File: src/rtl/ddr_scrb_ctl.sv
// DDR scrubber: writes the range 0..MAX_ADDR with single-outstanding AXI4 INCR bursts.
// Optional build macro DDR_SCRB_PATTERN_EN: wdata carries the beat's byte address instead of zeros.
//
// state | meaning
// IDLE  | out of reset, waiting for scrb_start
// ADDR  | awvalid high, holding AW fields until awready
// DATA  | streaming the burst's W beats, wlast on the final one
// RESP  | bready high, waiting for the write response
// DONE  | pass finished, scrb_done held until the next start
module ddr_scrb_ctl #(
  parameter logic [63:0] MAX_ADDR         = 64'h3FFFFFFFF,
  parameter int unsigned BURST_LEN_MINUS1 = 15,
  parameter logic [15:0] AXI_ID           = 16'h0
) (
  input  logic         clk_main_a0,
  input  logic         rst_main_sync,
  input  logic         scrb_start,
  input  logic         scrb_stop,
  output logic         scrb_busy,
  output logic         scrb_done,
  output logic [63:0]  scrb_addr,
  output logic [15:0]  scrb_err_cnt,
  output logic [15:0]  awid,
  output logic [63:0]  awaddr,
  output logic [7:0]   awlen,
  output logic [2:0]   awsize,
  output logic [1:0]   awburst,
  output logic         awvalid,
  input  logic         awready,
  output logic [511:0] wdata,
  output logic [63:0]  wstrb,
  output logic         wlast,
  output logic         wvalid,
  input  logic         wready,
  input  logic [15:0]  bid,
  input  logic [1:0]   bresp,
  input  logic         bvalid,
  output logic         bready
);

  localparam logic [7:0]  LEN         = 8'(BURST_LEN_MINUS1);
  localparam logic [63:0] BURST_BYTES = 64'((BURST_LEN_MINUS1 + 1) * 64);

  typedef enum logic [2:0] {IDLE, ADDR, DATA, RESP, DONE} state_t;

  state_t      state_q, state_d;
  logic [63:0] addr_q, addr_d;
  logic [15:0] err_q, err_d;
  logic [7:0]  beat_q, beat_d;
  logic [63:0] burst_last;
  logic        unused_bid;

  assign unused_bid = ^bid;
  assign burst_last = addr_q + BURST_BYTES - 64'd1;

  always_ff @(posedge clk_main_a0) begin
    if (rst_main_sync) begin
      state_q <= IDLE;
      addr_q  <= '0;
      err_q   <= '0;
      beat_q  <= '0;
    end else begin
      state_q <= state_d;
      addr_q  <= addr_d;
      err_q   <= err_d;
      beat_q  <= beat_d;
    end
  end

  always_comb begin
    state_d = state_q;
    addr_d  = addr_q;
    err_d   = err_q;
    beat_d  = beat_q;
    case (state_q)
      IDLE, DONE: begin
        if (scrb_start) begin
          state_d = ADDR;
          addr_d  = '0;
          err_d   = '0;
          beat_d  = '0;
        end
      end
      ADDR: begin
        if (awready) begin
          state_d = DATA;
          beat_d  = '0;
        end
      end
      DATA: begin
        if (wready) begin
          if (beat_q == LEN) begin
            state_d = RESP;
            beat_d  = '0;
          end else begin
            beat_d = beat_q + 8'd1;
          end
        end
      end
      RESP: begin
        if (bvalid) begin
          if (bresp != 2'b00 && err_q != 16'hFFFF) err_d = err_q + 16'd1;
          addr_d = addr_q + BURST_BYTES;
          // stop is only honoured here so an in-flight burst always completes
          if (burst_last >= MAX_ADDR || scrb_stop) state_d = DONE;
          else                                     state_d = ADDR;
        end
      end
      default: state_d = IDLE;
    endcase
  end

  assign scrb_busy    = (state_q == ADDR) || (state_q == DATA) || (state_q == RESP);
  assign scrb_done    = (state_q == DONE);
  assign scrb_addr    = addr_q;
  assign scrb_err_cnt = err_q;

  assign awid    = AXI_ID;
  assign awaddr  = addr_q;
  assign awlen   = LEN;
  assign awsize  = 3'b110;
  assign awburst = 2'b01;
  assign awvalid = (state_q == ADDR);

  assign wvalid = (state_q == DATA);
  assign wlast  = (state_q == DATA) && (beat_q == LEN);
  assign wstrb  = '1;
  assign bready = (state_q == RESP);

`ifdef DDR_SCRB_PATTERN_EN
  logic [63:0] beat_addr;
  assign beat_addr = addr_q + {50'd0, beat_q, 6'd0};
  assign wdata     = {8{beat_addr}};
`else
  assign wdata = '0;
`endif

endmodule
File: config.mk
export PLATFORM = asap7
export DESIGN_NAME = ddr_scrb_ctl
export DESIGN_NICKNAME = d
export VERILOG_FILES = /design/src/rtl/ddr_scrb_ctl.sv
export SDC_FILE = /design/constraint.sdc
export NUM_CORES = 1
export LEC_CHECK = 0
export BUFFER_PORTS_ARGS = -buffer_cell BUFx2_ASAP7_75t_R
export CORE_AREA = 1 1 26.1 26.3
export CORNER = WC
export DETAILED_ROUTE_END_ITERATION = 10
export DIE_AREA = 0 0 27.1 27.3
export GPL_TIMING_DRIVEN = 0
export PLACE_DENSITY = 0.45
export SLEW_MARGIN = 20
export SYNTH_ARGS = -nofsm -noshare
export SYNTH_HDL_FRONTEND = slang
export SYNTH_SLANG_ARGS = --single-unit
File: constraint.sdc
# times in ps, capacitances in fF
create_clock -name clk_main_a0 -period 1740 [get_ports clk_main_a0]
set_input_delay 87 -clock clk_main_a0 [delete_from_list [all_inputs] [get_ports clk_main_a0]]
set_output_delay 87 -clock clk_main_a0 [all_outputs]
set_load 2 [all_outputs]
# ---- After elaboration in Yosys (flattened, before gate mapping)
# Index checks and enable logic that the tools add are counted.
dict set report word_totals {
  register_bits 91
  inputBits 25
  out_inout_bits 755
}
dict set report classes {
  addsub 4
  n_lt_le_gt_ge 1
  eq_ne 12
  muxes 19
  reduce_logical 14
}
# operator n
set op_table {}
lappend op_table {{$mux W64} 2}
lappend op_table {{$pmux W64 S2} 1}
lappend op_table {{$add A64 B11 Y64 const B} 1}
lappend op_table {{$ge A64 B34 Y1 const B} 1}
lappend op_table {{$sub A64 B1 Y64 const B} 1}
lappend op_table {{$mux W16} 3}
lappend op_table {{$mux W8} 4}
lappend op_table {{$pmux W16 S2} 1}
lappend op_table {{$pmux W8 S3} 1}
lappend op_table {{$mux W3} 6}
lappend op_table {{$add A16 B1 Y16 const B} 1}
lappend op_table {{$ne A16 B16 Y1 const B} 1}
lappend op_table {{$pmux W3 S4} 1}
lappend op_table {{$add A8 B1 Y8 const B} 1}
lappend op_table {{$eq A8 B4 Y1 const B} 1}
lappend op_table {{$ne A2 B1 Y1 const B} 4}
lappend op_table {{$reduce_and A4 Y1} 2}
lappend op_table {{$eq A3 B2 Y1 const B} 2}
lappend op_table {{$reduce_and A5 Y1} 1}
lappend op_table {{$ne A2 B2 Y1 const B} 2}
lappend op_table {{$reduce_bool A2 Y1} 2}
lappend op_table {{$eq A3 B1 Y1 const B} 1}
lappend op_table {{$eq A3 B3 Y1 const B} 1}
lappend op_table {{$logic_not A3 Y1} 1}
lappend op_table {{5 further kinds} 8}

# ---- Depth between registers and ports, before layout
# Gate-level depths: netlist (run 1).
dict set report depth {
  word_depth 7
  depth_mapped 11
}

# ---- Worst setup path after synthesis (run 1)
# No wires, ideal clock.
dict set report synth_timing {
  kind {reg2reg}
  startpoint {register addr_q[13] (netlist: awaddr[13])}
  endpoint {register state_q[0]}
  setup_ps 27.3
  arrival_time_ps 575.6
  required_time_ps 1712.7
  setup_slack_ps 1137.1
  stages_incl_launch_ff 11
  path_buffers 3
  period_less_slack_ps 602.9
  cell_sequence {DFFHQNx1 > OR5x1 > BUFx3 > OR4x1 > BUFx3 > OR4x1 > XNOR2x1 > AND4x1 > AND5x1 > AO32x1 > BUFx3}
}
dict set report synth_between {
  elab_chain_len 7
}
# element line
set synth_lines {}
lappend synth_lines {{from (decl)} 47} ;# logic [63:0] addr_q, addr_d;
lappend synth_lines {{from (signal assigned)} 64} ;# addr_q <= addr_d;
lappend synth_lines {{$add A64 B11 Y64} 54} ;# assign burst_last = addr_q + BURST_BYTES - 64'd1;
lappend synth_lines {{$sub A64 B1 Y64} 54}
lappend synth_lines {{$ge A64 B34 Y1} 105} ;# if (burst_last >= MAX_ADDR || scrb_stop) state_d = DONE;
lappend synth_lines {{$logic_or A1 B1 Y1} 105}
lappend synth_lines {{$mux W3} 105}
lappend synth_lines {{$mux W3} 101} ;# if (bvalid) begin
lappend synth_lines {{$pmux W3 S4} 75} ;# case (state_q)
lappend synth_lines {{to (signal assigned)} 63} ;# state_q <= state_d;
lappend synth_lines {{to (decl)} 46} ;# state_t state_q, state_d;
# No other way between the ends. The select of a mux whose other input is x is not followed.
# A chain may end at the register's enable or synchronous reset.

# ---- Final worst setup path (run 1)
# Same ends and word-level chain as after synthesis.

==> flow_results.xml, run 1 <==
<?xml version="1.0" encoding="UTF-8"?>
<metrics>
  <group name="synthesis">
    <metric name="compound_cell_area_share_of_the_yosys_netlist" unit="%">13.4</metric>
    <metric name="postSynthAreaPerCell" unit="µm²">0.0932</metric>
    <metric name="synthTopCellsByArea" unit="">BUFx2 (42%), DFFHQNx1 (19%), OR3x1 (4.1%)</metric>
    <metric name="ys_ff_latch" unit="">81</metric>
    <metric name="yosys_warnings" unit="">1</metric>
    <metric name="post_synth_xor_area_fraction" unit="%">0.668</metric>
    <metric name="dominantRegCellSynth" unit="">DFFHQNx1</metric>
    <metric name="synth_simple_gate_area_share" unit="%">20.6</metric>
    <metric name="yosysTopAreaCell" unit="">BUFx2</metric>
    <metric name="post_synth_instance_area" unit="µm²">122</metric>
    <metric name="synth_cell_types" unit="">35</metric>
    <metric name="synth_cells" unit="">1312</metric>
    <metric name="synth_sequential_area_ratio" unit="%">19.3</metric>
    <metric name="synth_top_area_share" unit="%">42.3</metric>
    <metric name="synth_adder_area_share" unit="%">0</metric>
    <metric name="ys_async_sr_fraction" unit="%">0</metric>
    <metric name="largest_family_of_logic_cells_by_synthesized_area" unit="">buffers and inverters</metric>
  </group>
  <group name="power">
    <metric name="fin_total_pwr" unit="µW">166</metric>
    <metric name="cellLeakagePower" unit="nW">2750</metric>
    <metric name="power-per-cell-area" unit="nW/µm²">988</metric>
    <metric name="vdd.ir_drop.worst" unit="µV">414</metric>
  </group>
  <group name="worst_setup_path">
    <metric name="crit_path_start_kind" unit="">flip-flop</metric>
    <metric name="critical_path.n_buffers_inverters" unit="">3</metric>
    <metric name="worst_path_cell_trace" unit="">OR5x1 &gt; BUFx3 &gt; OR4x1 &gt; BUFx3 &gt; OR4x1 &gt; XNOR2x1 &gt; AND4x1 &gt; AND5x1 &gt; AO32x1 &gt; BUFx3</metric>
    <metric name="critical_path.top_delay_family" unit="">simple AND/OR/NAND/NOR gates</metric>
    <metric name="setup.worst_path.end_class" unit="">flip-flop</metric>
    <metric name="critical-path-slowest-cell" unit="">DFFHQNx1</metric>
    <metric name="critical_path_arrival" unit="ps">734</metric>
    <metric name="timing.critical_path.fanout_max" unit="">9</metric>
    <metric name="critical_path.max_stage_delay" unit="ps">97</metric>
    <metric name="crit_path_category" unit="">flip-flop to flip-flop</metric>
    <metric name="critical_path.most_common_cell" unit="">BUFx3</metric>
    <metric name="critical_path_required" unit="ps">1803</metric>
  </group>
  <group name="clock_network">
    <metric name="cts_tree" unit="">built</metric>
    <metric name="h-tree-depth" unit="">3</metric>
    <metric name="cts_inserted_buffers" unit="">9</metric>
    <metric name="cts.path.max_buffers" unit="">2</metric>
    <metric name="clock_sinks" unit="">81</metric>
    <metric name="cts-resized-gates" unit="">0</metric>
    <metric name="clock_pin_slew_reported_for_the_worst_setup_and_hold_paths_after_clock_tree_synthesis" unit="ps">25</metric>
    <metric name="cts.root.buffer_cell" unit="">BUFx8</metric>
    <metric name="clk-insertion-delay-late" unit="ps">80</metric>
    <metric name="holdBufCountCts" unit="">0</metric>
    <metric name="post_cts.repair.setup_buffers" unit="">0</metric>
  </group>
  <group name="floorplanning">
    <metric name="placement_rows" unit="">93</metric>
    <metric name="fp.dieH" unit="µm">27.3</metric>
    <metric name="chipWidth" unit="µm">27.1</metric>
    <metric name="die_area" unit="µm²">740</metric>
    <metric name="floorplan.initialDensity" unit="%">19.4</metric>
    <metric name="boundaryPins" unit="">780</metric>
    <metric name="core-area" unit="µm²">629</metric>
  </group>
  <group name="sta">
    <metric name="timing.final.max_slew_violations" unit="">0</metric>
    <metric name="finalWorstPathRequiredPeriod" unit="ps">671</metric>
    <metric name="hold-worst-slack" unit="ps">69.3</metric>
    <metric name="rsz0062_at_grt" unit="">no</metric>
    <metric name="worstMarginPinSlew" unit="ps">141</metric>
    <metric name="max_freq" unit="GHz">1.49</metric>
    <metric name="min_period_over_period" unit="%">38.5</metric>
    <metric name="finClkSkew" unit="ps">6.07</metric>
    <metric name="setup_total_negative_slack" unit="ps">0</metric>
    <metric name="setup_violations" unit="">0</metric>
    <metric name="final_hold_viol_count" unit="">0</metric>
    <metric name="maxSlewHeadroom" unit="%">56.0</metric>
  </group>
  <group name="grt">
    <metric name="grt_pass1_vias" unit="">9891</metric>
    <metric name="globalRouteOverflowTotal" unit="">0</metric>
    <metric name="largest_net_degree_at_the_start_of_global_routing" unit="">14</metric>
    <metric name="wire_length_of_the_first_global_routing_pass" unit="µm">5690</metric>
    <metric name="grt.total_usage" unit="%">6.17</metric>
  </group>
  <group name="drt">
    <metric name="detail_route.vias_per_cell" unit="">4.81</metric>
    <metric name="dr_total_vias" unit="">10935</metric>
    <metric name="drc" unit="">0</metric>
    <metric name="highest-signal-layer" unit="">M5</metric>
    <metric name="wirelength" unit="µm">4070</metric>
    <metric name="m3RoutedLength" unit="µm">1720</metric>
    <metric name="routedWlPerCell" unit="µm">1.79</metric>
    <metric name="m4_routed_wl" unit="µm">564</metric>
    <metric name="detailed_router_s_first_iteration_violation_count" unit="">118</metric>
    <metric name="firstDrtPassIters" unit="">4</metric>
    <metric name="wl_m2" unit="µm">1470</metric>
    <metric name="ant_nets" unit="">0</metric>
  </group>
  <group name="place">
    <metric name="place.detailed.hpwl" unit="µm">3540</metric>
    <metric name="gp_congestion" unit="">0.570</metric>
    <metric name="portBuffers" unit="">137</metric>
    <metric name="placed_area" unit="µm²">165</metric>
  </group>
  <group name="hold_path">
    <metric name="holdCritPathClass" unit="">input pin to flip-flop</metric>
  </group>
  <group name="status">
    <metric name="run_status" unit="">completed</metric>
  </group>
  <group name="finish">
    <metric name="final_area" unit="µm²">168</metric>
    <metric name="n_antenna_cell" unit="">0</metric>
    <metric name="number_of_nets_in_the_layout" unit="">2108</metric>
    <metric name="area.growth.synth_to_final" unit="%">37.4</metric>
    <metric name="fill_cell_count" unit="">3011</metric>
    <metric name="layout-drive-gt1-share" unit="%">46.3</metric>
  </group>
  <group name="flow_run">
    <metric name="max_capacitance_violation_count" unit="">0</metric>
  </group>
</metrics>
[sequential cells by signal (all words and copies together), names as in the netlist]
signal	count
awaddr	54
scrb_err_cnt	16
beat_q	8
state_q	3
[synthesized netlist by cell type, types with 2 or more instances]
| master | n |
|---|---|
| BUFx3 | 5 |
| OR5x1 | 14 |
| AND4x1 | 10 |
| OA211x2 | 7 |
| OAI22x1 | 3 |
| NAND2x1 | 35 |
| AOI21x1 | 26 |
| AND2x2 | 25 |
| NOR3x1 | 5 |
| BUFx2 | 709 |
| AO32x1 | 6 |
| AND3x1 | 22 |
| AOI211x1 | 2 |
| OR3x1 | 57 |
| DFFHQNx1 | 81 |
| NAND3x1 | 2 |
| AND5x1 | 4 |
| OR2x2 | 21 |
| NOR2x1 | 33 |
| AO31x2 | 2 |
| OA21x2 | 36 |
| OR4x2 | 2 |
| AO21x1 | 51 |
| AO221x1 | 2 |
| OAI21x1 | 15 |
| OR4x1 | 36 |
| AOI221x1 | 2 |
| XNOR2x2 | 3 |
| INVx1 | 90 |
[logic make-up (layout without fill, tap and decap cells)]
| group | after synthesis | in the layout |
|---|---|---|
| compound gates | 152 | 152 |
| xor+xnor | 5 | 5 |
| buf+inv | 805 | 958 |
| flops | 81 | 81 |
| other cells | 2 | 625 |
| simple gates | 267 | 267 |
[stage by stage]
stage	utilization, %	std cells	setup slack [ps]
floorplan	-	1935	1137
global placement	26.2	2258	1061
detailed placement	26.2	2258	1062
CTS	26.7	2274	1062
global route	26.7	2274	1045
finish	26.7	2274	1069
[layout make-up]
class                   instances  area [µm²]  area share, %
flip-flops and latches         81        23.6           14.1
inverters                      90        3.94           2.34
multi-input cells             424        42.3           25.2
plain buffers                 715        52.3           31.1
clock buffers                  15        3.05           1.81
well taps                     186        5.42           3.23
clock inverters                 1      0.0729         0.0434
tie cells                     625        27.3           16.3
repair buffers                137        9.99           5.94
[tightest hold or removal path: stages]
cell,delay (ps)
BUFx2,23
OR3x1,30
AOI221x1,26
[layer usage]
metal  vias up  GRT usage (%)
M6           0              0
M1        4471              -
M4         384           3.46
M2        5060           12.9
M7           -              0
M5           0           2.50
M3        1020           11.5
[power by group]
part,internal (mW),switching [mW]
sequential,0.0451,0.00125
clock,0.0279,0.0171
combinational,0.0293,0.0426
[cell usage in the layout (no fill, tap or decap), types with 2 or more instances in the layout]
cell type and instances:
XNOR2x2 3, AND5x1 4, NAND3x1 2, OAI21x1 15
AND3x1 22, OA211x2 7, OA21x2 36, NOR2x1 33
OR2x2 21, BUFx3 5, OR3x1 57, BUFx8 9
AO31x2 2, AND2x2 25, OR4x2 2, OR5x1 14
BUFx24 2, AOI211x1 2, TIELOx1 554, AO32x1 6
AO21x1 51, OAI22x1 3, NOR3x1 5, OR4x1 36
AOI21x1 26, BUFx2 847, NAND2x1 35, TIEHIx1 71
INVx1 90, DFFHQNx1 81, AND4x1 10, AOI221x1 2
AO221x1 2, BUFx10 2
[worst paths after layout]
path                                       start          endpoint  slack (ps)  depth (start not counted)
worst max-delay path                  awaddr[13]        state_q[0]        1069                         10
worst min-delay path                  scrb_start        state_q[2]          69                          3
worst max register to register        awaddr[13]        state_q[0]        1069                         10
worst min register to register  scrb_err_cnt[15]  scrb_err_cnt[15]          84                          1
Note: power is estimated with default switching activity, not from simulation.
==> run 2: changes to the inputs <==
Settings changed: CORE_AREA 1 1 26.1 26.3 to 1 1 25.5 25.7, DIE_AREA 0 0 27.1 27.3 to 0 0 26.5 26.7, PLACE_DENSITY 0.45 to 0.47.
Clock period 1740 ps to 702 ps, I/O delays scaled along.
==> flow_results.xml, run 2 (synthesis results as in run 1) <==
<?xml version="1.0" encoding="UTF-8"?>
<metrics>
  <group name="power">
    <metric name="power.share.combinational" unit="%">47.6</metric>
    <metric name="fin_total_pwr" unit="µW">379</metric>
    <metric name="seq_pwr_share" unit="%">30.4</metric>
    <metric name="power_report.internal_total" unit="µW">226</metric>
    <metric name="cellLeakagePower" unit="nW">2730</metric>
    <metric name="switching_part_of_the_total" unit="%">39.7</metric>
    <metric name="pwr-share-clk" unit="%">22.0</metric>
    <metric name="power.switching" unit="µW">150</metric>
    <metric name="power-per-cell-area" unit="nW/µm²">2270</metric>
    <metric name="vdd.ir_drop.worst" unit="µV">884</metric>
  </group>
  <group name="drt">
    <metric name="firstDrtPassIters" unit="">4</metric>
    <metric name="wirelength" unit="µm">4000</metric>
    <metric name="detail_route.vias_per_cell" unit="">4.84</metric>
    <metric name="ant_nets" unit="">0</metric>
    <metric name="detailed_router_s_first_iteration_violation_count" unit="">101</metric>
    <metric name="dr_total_vias" unit="">10986</metric>
    <metric name="drc" unit="">0</metric>
    <metric name="routedWlPerCell" unit="µm">1.76</metric>
  </group>
  <group name="worst_setup_path">
    <metric name="crit_path_start" unit="">awaddr[13]</metric>
    <metric name="critical_path.reg2reg.startpoint" unit="">awaddr[13]</metric>
    <metric name="critical_path.top_delay_family" unit="">simple AND/OR/NAND/NOR gates</metric>
    <metric name="crit_path_start_kind" unit="">flip-flop</metric>
    <metric name="critical_path.most_common_cell" unit="">BUFx3</metric>
    <metric name="critical_path.max_stage_delay" unit="ps">97</metric>
    <metric name="critical_path_required" unit="ps">763</metric>
    <metric name="worst_path_cell_trace" unit="">OR5x1 &gt; BUFx3 &gt; OR4x1 &gt; BUFx3 &gt; OR4x1 &gt; XNOR2x1 &gt; AND4x1 &gt; AND5x1 &gt; AO32x1 &gt; BUFx3</metric>
    <metric name="setup.worst_path.end_class" unit="">flip-flop</metric>
    <metric name="critical_path_arrival" unit="ps">734</metric>
    <metric name="critical-path-slowest-cell" unit="">DFFHQNx1</metric>
    <metric name="crit_path_category" unit="">flip-flop to flip-flop</metric>
    <metric name="timing.critical_path.fanout_max" unit="">9</metric>
    <metric name="critical_path.n_buffers_inverters" unit="">3</metric>
  </group>
  <group name="floorplanning">
    <metric name="placement_rows" unit="">91</metric>
    <metric name="fp.dieH" unit="µm">26.7</metric>
    <metric name="core-area" unit="µm²">601</metric>
    <metric name="boundaryPins" unit="">780</metric>
    <metric name="die_area" unit="µm²">708</metric>
    <metric name="floorplan.initialDensity" unit="%">20.3</metric>
    <metric name="chipWidth" unit="µm">26.5</metric>
  </group>
  <group name="grt">
    <metric name="wire_length_of_the_first_global_routing_pass" unit="µm">5640</metric>
    <metric name="grt.total_usage" unit="%">6.37</metric>
    <metric name="largest_net_degree_at_the_start_of_global_routing" unit="">14</metric>
    <metric name="grt_pass1_vias" unit="">9952</metric>
    <metric name="globalRouteOverflowTotal" unit="">0</metric>
  </group>
  <group name="finish">
    <metric name="layout.cells.most_common_list" unit="">BUFx2 (847), TIELOx1 (554), INVx1 (90)</metric>
    <metric name="largest_reg_flops" unit="">54</metric>
    <metric name="number_of_nets_in_the_layout" unit="">2108</metric>
    <metric name="n_antenna_cell" unit="">0</metric>
    <metric name="final_cell_count_no_fill" unit="">2270</metric>
    <metric name="area.growth.synth_to_final" unit="%">36.6</metric>
    <metric name="postLayoutCoreUtil" unit="%">27.8</metric>
    <metric name="layout_commonest_cell" unit="">BUFx2</metric>
    <metric name="layout-drive-gt1-share" unit="%">46.3</metric>
  </group>
  <group name="flow_run">
    <metric name="max_capacitance_violation_count" unit="">0</metric>
  </group>
  <group name="clock_network">
    <metric name="h-tree-depth" unit="">3</metric>
    <metric name="clock_sinks" unit="">81</metric>
    <metric name="clk-insertion-delay-late" unit="ps">80</metric>
    <metric name="holdBufCountCts" unit="">0</metric>
    <metric name="clock_pin_slew_reported_for_the_worst_setup_and_hold_paths_after_clock_tree_synthesis" unit="ps">25</metric>
    <metric name="cts.path.max_buffers" unit="">2</metric>
    <metric name="cts.root.buffer_cell" unit="">BUFx8</metric>
    <metric name="cts_inserted_buffers" unit="">9</metric>
    <metric name="cts_tree" unit="">built</metric>
    <metric name="post_cts.repair.setup_buffers" unit="">0</metric>
    <metric name="cts-resized-gates" unit="">0</metric>
  </group>
  <group name="sta">
    <metric name="min_period_over_period" unit="%">95.8</metric>
    <metric name="worstMarginPinSlew" unit="ps">134</metric>
    <metric name="postLayoutSetupSlackWorst" unit="ps">29.2</metric>
    <metric name="finClkSkew" unit="ps">5.94</metric>
    <metric name="rsz0062_at_grt" unit="">no</metric>
    <metric name="setup_total_negative_slack" unit="ps">0</metric>
    <metric name="timing.final.max_slew_violations" unit="">0</metric>
    <metric name="setup_violations" unit="">0</metric>
    <metric name="maxSlewHeadroom" unit="%">58.0</metric>
    <metric name="final_hold_viol_count" unit="">0</metric>
    <metric name="finalWorstPathRequiredPeriod" unit="ps">673</metric>
    <metric name="max_freq" unit="GHz">1.49</metric>
  </group>
  <group name="place">
    <metric name="gp_congestion" unit="">0.564</metric>
    <metric name="place_inst" unit="">2254</metric>
    <metric name="place.detailed.hpwl" unit="µm">3490</metric>
    <metric name="portBuffers" unit="">137</metric>
    <metric name="detailedPlace.worstSlack" unit="ps">25.6</metric>
  </group>
  <group name="status">
    <metric name="run_status" unit="">completed</metric>
  </group>
  <group name="hold_path">
    <metric name="holdCritPathClass" unit="">input pin to flip-flop</metric>
    <metric name="holdCritStartpoint" unit="">rst_main_sync</metric>
  </group>
</metrics>
## run 2: worst paths after layout
check        slack (ps)  cells past startpoint               end
min reg2reg          84                      1  scrb_err_cnt[15]
min                  13                      3        awaddr[43]
max reg2reg          29                     10        state_q[0]
max                  29                     10        state_q[0]
## run 2: routing by layer
layer	GRT usage [%]	vias up	wire length, µm
M5	2.31	0	288
M3	11.8	1013	1690
M7	0	-	0
M4	4.15	397	580
M6	0	0	0
M2	13.1	5104	1440
M1	-	4472	-
## run 2: through the flow
step                hold WS (ps)  instance area (µm²)
floorplan                   65.0                  150
global placement            83.6                  165
detailed placement          84.2                  165
CTS                         11.5                  167
global route                14.9                  167
finish                      12.5                  167
## run 2: worst reg2reg max path, stage delays in order, from the launching register on
cell and delay [ps]:
DFFHQNx1 97, OR5x1 88, BUFx3 47, OR4x1 56, BUFx3 42, OR4x1 90
XNOR2x1 36, AND4x1 50, AND5x1 75, AO32x1 48, BUFx3 25
## run 2: layout make-up
cell class                 instances  area [µm²]
sequential                        81        23.6
fill                            2921         434
buffer                           715        52.3
inverter                          90        3.94
clock inverter                     4       0.321
tap                              182        5.31
clock buffer                      12        1.88
multi-input combinational        424        42.3
timing repair buffer             137        9.99
tie                              625        27.3
## run 2: power groups by stage
stage | logic, mW | registers, mW | clock network (mW)
after floorplan | 0.155 | 0.119 | 0
after global placement | 0.176 | 0.119 | 0
after detailed placement | 0.176 | 0.119 | 0
after CTS | 0.176 | 0.115 | 0.0849
after global routing | 0.191 | 0.115 | 0.0887
final | 0.180 | 0.115 | 0.0833
==> run 3: changes to the inputs <==
Settings changed: CELL_PAD_IN_SITES_DETAIL_PLACEMENT set to 1, CELL_PAD_IN_SITES_GLOBAL_PLACEMENT set to 2, CORE_AREA 1 1 25.5 25.7 to 1 1 26 26.2, DIE_AREA 0 0 26.5 26.7 to 0 0 27 27.2, PLACE_DENSITY 0.47 to 0.79.
==> flow_results.xml, run 3 (synthesis results as in run 1) <==
<?xml version="1.0" encoding="UTF-8"?>
<metrics>
  <group name="status">
    <metric name="run_status" unit="">completed</metric>
  </group>
  <group name="grt">
    <metric name="grt_pass1_vias" unit="">10838</metric>
    <metric name="m4_usage" unit="%">4.81</metric>
    <metric name="grt_util_m3" unit="%">12.8</metric>
    <metric name="groute.layer.m2.usage" unit="%">13.3</metric>
    <metric name="grt.total_usage" unit="%">6.77</metric>
    <metric name="largest_net_degree_at_the_start_of_global_routing" unit="">13</metric>
    <metric name="wire_length_of_the_first_global_routing_pass" unit="µm">6210</metric>
    <metric name="globalRouteOverflowTotal" unit="">0</metric>
    <metric name="grt.busiest_layer" unit="">M2</metric>
  </group>
  <group name="worst_setup_path">
    <metric name="setup.worst_path.end_class" unit="">flip-flop</metric>
    <metric name="critical_path_required" unit="ps">764</metric>
    <metric name="timing.critical_path.fanout_max" unit="">9</metric>
    <metric name="crit_path_start" unit="">awaddr[13]</metric>
    <metric name="critical_path.reg2reg.startpoint" unit="">awaddr[13]</metric>
    <metric name="crit_path_category" unit="">flip-flop to flip-flop</metric>
    <metric name="crit_path_start_kind" unit="">flip-flop</metric>
    <metric name="critical_path_arrival" unit="ps">743</metric>
  </group>
  <group name="place">
    <metric name="place.detailed.hpwl" unit="µm">3880</metric>
    <metric name="portBuffers" unit="">137</metric>
    <metric name="gp_congestion" unit="">0.565</metric>
    <metric name="detailedPlace.worstSlack" unit="ps">20.9</metric>
    <metric name="placed_area" unit="µm²">165</metric>
  </group>
  <group name="power">
    <metric name="cellLeakagePower" unit="nW">2730</metric>
    <metric name="vdd.ir_drop.worst" unit="µV">967</metric>
    <metric name="power-per-cell-area" unit="nW/µm²">2300</metric>
  </group>
  <group name="clock_network">
    <metric name="post_cts.repair.setup_buffers" unit="">0</metric>
    <metric name="cts-resized-gates" unit="">0</metric>
    <metric name="cts_tree" unit="">built</metric>
    <metric name="cts.root.buffer_cell" unit="">BUFx8</metric>
    <metric name="clk-insertion-delay-late" unit="ps">80</metric>
    <metric name="holdBufCountCts" unit="">0</metric>
    <metric name="clock_sinks" unit="">81</metric>
    <metric name="clock_pin_slew_reported_for_the_worst_setup_and_hold_paths_after_clock_tree_synthesis" unit="ps">23</metric>
    <metric name="cts.path.max_buffers" unit="">2</metric>
    <metric name="cts_inserted_buffers" unit="">9</metric>
    <metric name="h-tree-depth" unit="">3</metric>
  </group>
  <group name="sta">
    <metric name="min_period_over_period" unit="%">97.1</metric>
    <metric name="setup_violations" unit="">0</metric>
    <metric name="postLayoutSetupSlackWorst" unit="ps">20.4</metric>
    <metric name="finalWorstPathRequiredPeriod" unit="ps">682</metric>
    <metric name="max_freq" unit="GHz">1.47</metric>
    <metric name="worstMarginPinSlew" unit="ps">135</metric>
    <metric name="timing.final.max_slew_violations" unit="">0</metric>
    <metric name="rsz0062_at_grt" unit="">no</metric>
    <metric name="final_hold_viol_count" unit="">0</metric>
    <metric name="finClkSkew" unit="ps">5.57</metric>
    <metric name="maxSlewHeadroom" unit="%">57.7</metric>
    <metric name="setup_total_negative_slack" unit="ps">0</metric>
    <metric name="hold-worst-slack" unit="ps">18.9</metric>
  </group>
  <group name="floorplanning">
    <metric name="chipWidth" unit="µm">27</metric>
    <metric name="boundaryPins" unit="">780</metric>
    <metric name="placement_rows" unit="">93</metric>
    <metric name="die_area" unit="µm²">734</metric>
    <metric name="fp.dieH" unit="µm">27.2</metric>
    <metric name="core-area" unit="µm²">626</metric>
    <metric name="floorplan.initialDensity" unit="%">19.5</metric>
  </group>
  <group name="finish">
    <metric name="n_antenna_cell" unit="">0</metric>
    <metric name="final_area" unit="µm²">167</metric>
    <metric name="layout-drive-gt1-share" unit="%">46.2</metric>
    <metric name="largest_reg_flops" unit="">54</metric>
    <metric name="area.growth.synth_to_final" unit="%">36.8</metric>
    <metric name="layout_commonest_cell" unit="">BUFx2</metric>
    <metric name="area.sequential" unit="µm²">23.6</metric>
    <metric name="fill_cell_count" unit="">4109</metric>
    <metric name="postLayoutCoreUtil" unit="%">26.7</metric>
    <metric name="layout.cells.most_common_list" unit="">BUFx2 (848), TIELOx1 (554), INVx1 (90)</metric>
    <metric name="multiInputGateArea" unit="µm²">42.3</metric>
    <metric name="number_of_nets_in_the_layout" unit="">2108</metric>
  </group>
  <group name="flow_run">
    <metric name="max_capacitance_violation_count" unit="">0</metric>
  </group>
  <group name="drt">
    <metric name="detail_route.vias_per_cell" unit="">4.97</metric>
    <metric name="m4_routed_wl" unit="µm">630</metric>
    <metric name="detailed_router_s_first_iteration_violation_count" unit="">121</metric>
    <metric name="routedWlPerCell" unit="µm">1.92</metric>
    <metric name="dr_total_vias" unit="">11284</metric>
    <metric name="m3RoutedLength" unit="µm">1860</metric>
    <metric name="ant_nets" unit="">0</metric>
    <metric name="wl_m2" unit="µm">1570</metric>
    <metric name="wirelength" unit="µm">4370</metric>
    <metric name="firstDrtPassIters" unit="">3</metric>
    <metric name="drc" unit="">0</metric>
  </group>
  <group name="hold_path">
    <metric name="holdCritPathClass" unit="">input pin to flip-flop</metric>
    <metric name="holdCritStartpoint" unit="">rst_main_sync</metric>
  </group>
</metrics>
==> run 3: final timing paths <==
path,endpoint,slack [ps],cells past startpoint
min reg2reg,scrb_err_cnt[15],86,1
max reg2reg,state_q[0],20,10
max,state_q[0],20,10
min,awaddr[43],19,3
==> run 3: area by class of cell <==
| class | count | share of cell area, % |
|---|---|---|
| clock buffer | 12 | 1.29 |
| clock inverter | 2 | 0.0872 |
| tap | 186 | 3.24 |
| sequential | 81 | 14.1 |
| inverter | 90 | 2.35 |
| multi-input combinational | 424 | 25.3 |
| tie | 625 | 16.3 |
| buffer | 715 | 31.3 |
| timing repair buffer | 137 | 5.97 |
==> run 3: per-stage QoR <==
stage,std cells,power (mW)
floorplan,1935,0.273
global placement,2258,0.295
detailed placement,2258,0.295
CTS,2272,0.381
global route,2272,0.401
finish,2272,0.384
==> run 3: where the power goes <==
group	internal (mW)	switching, mW	leakage (nW)
logic	0.0725	0.106	2480
clock network	0.0483	0.0396	43.6
registers	0.112	0.00322	204
total	0.233	0.149	2730
==> run 3: critical path: stages, from the launching register on <==
cell	delay [ps]
DFFHQNx1	96
OR5x1	88
BUFx3	47
OR4x1	57
BUFx3	42
OR4x1	89
XNOR2x1	35
AND4x1	53
AND5x1	77
AO32x1	48
BUFx3	25
==> run 3: per-layer routing <==
layer / part of all wire, % / vias up
M7: 0 / -
M6: 0.046 / 0
M3: 43 / 1009
M4: 14 / 405
M2: 36 / 5400
M5: 7.0 / 2
M1: - / 4468
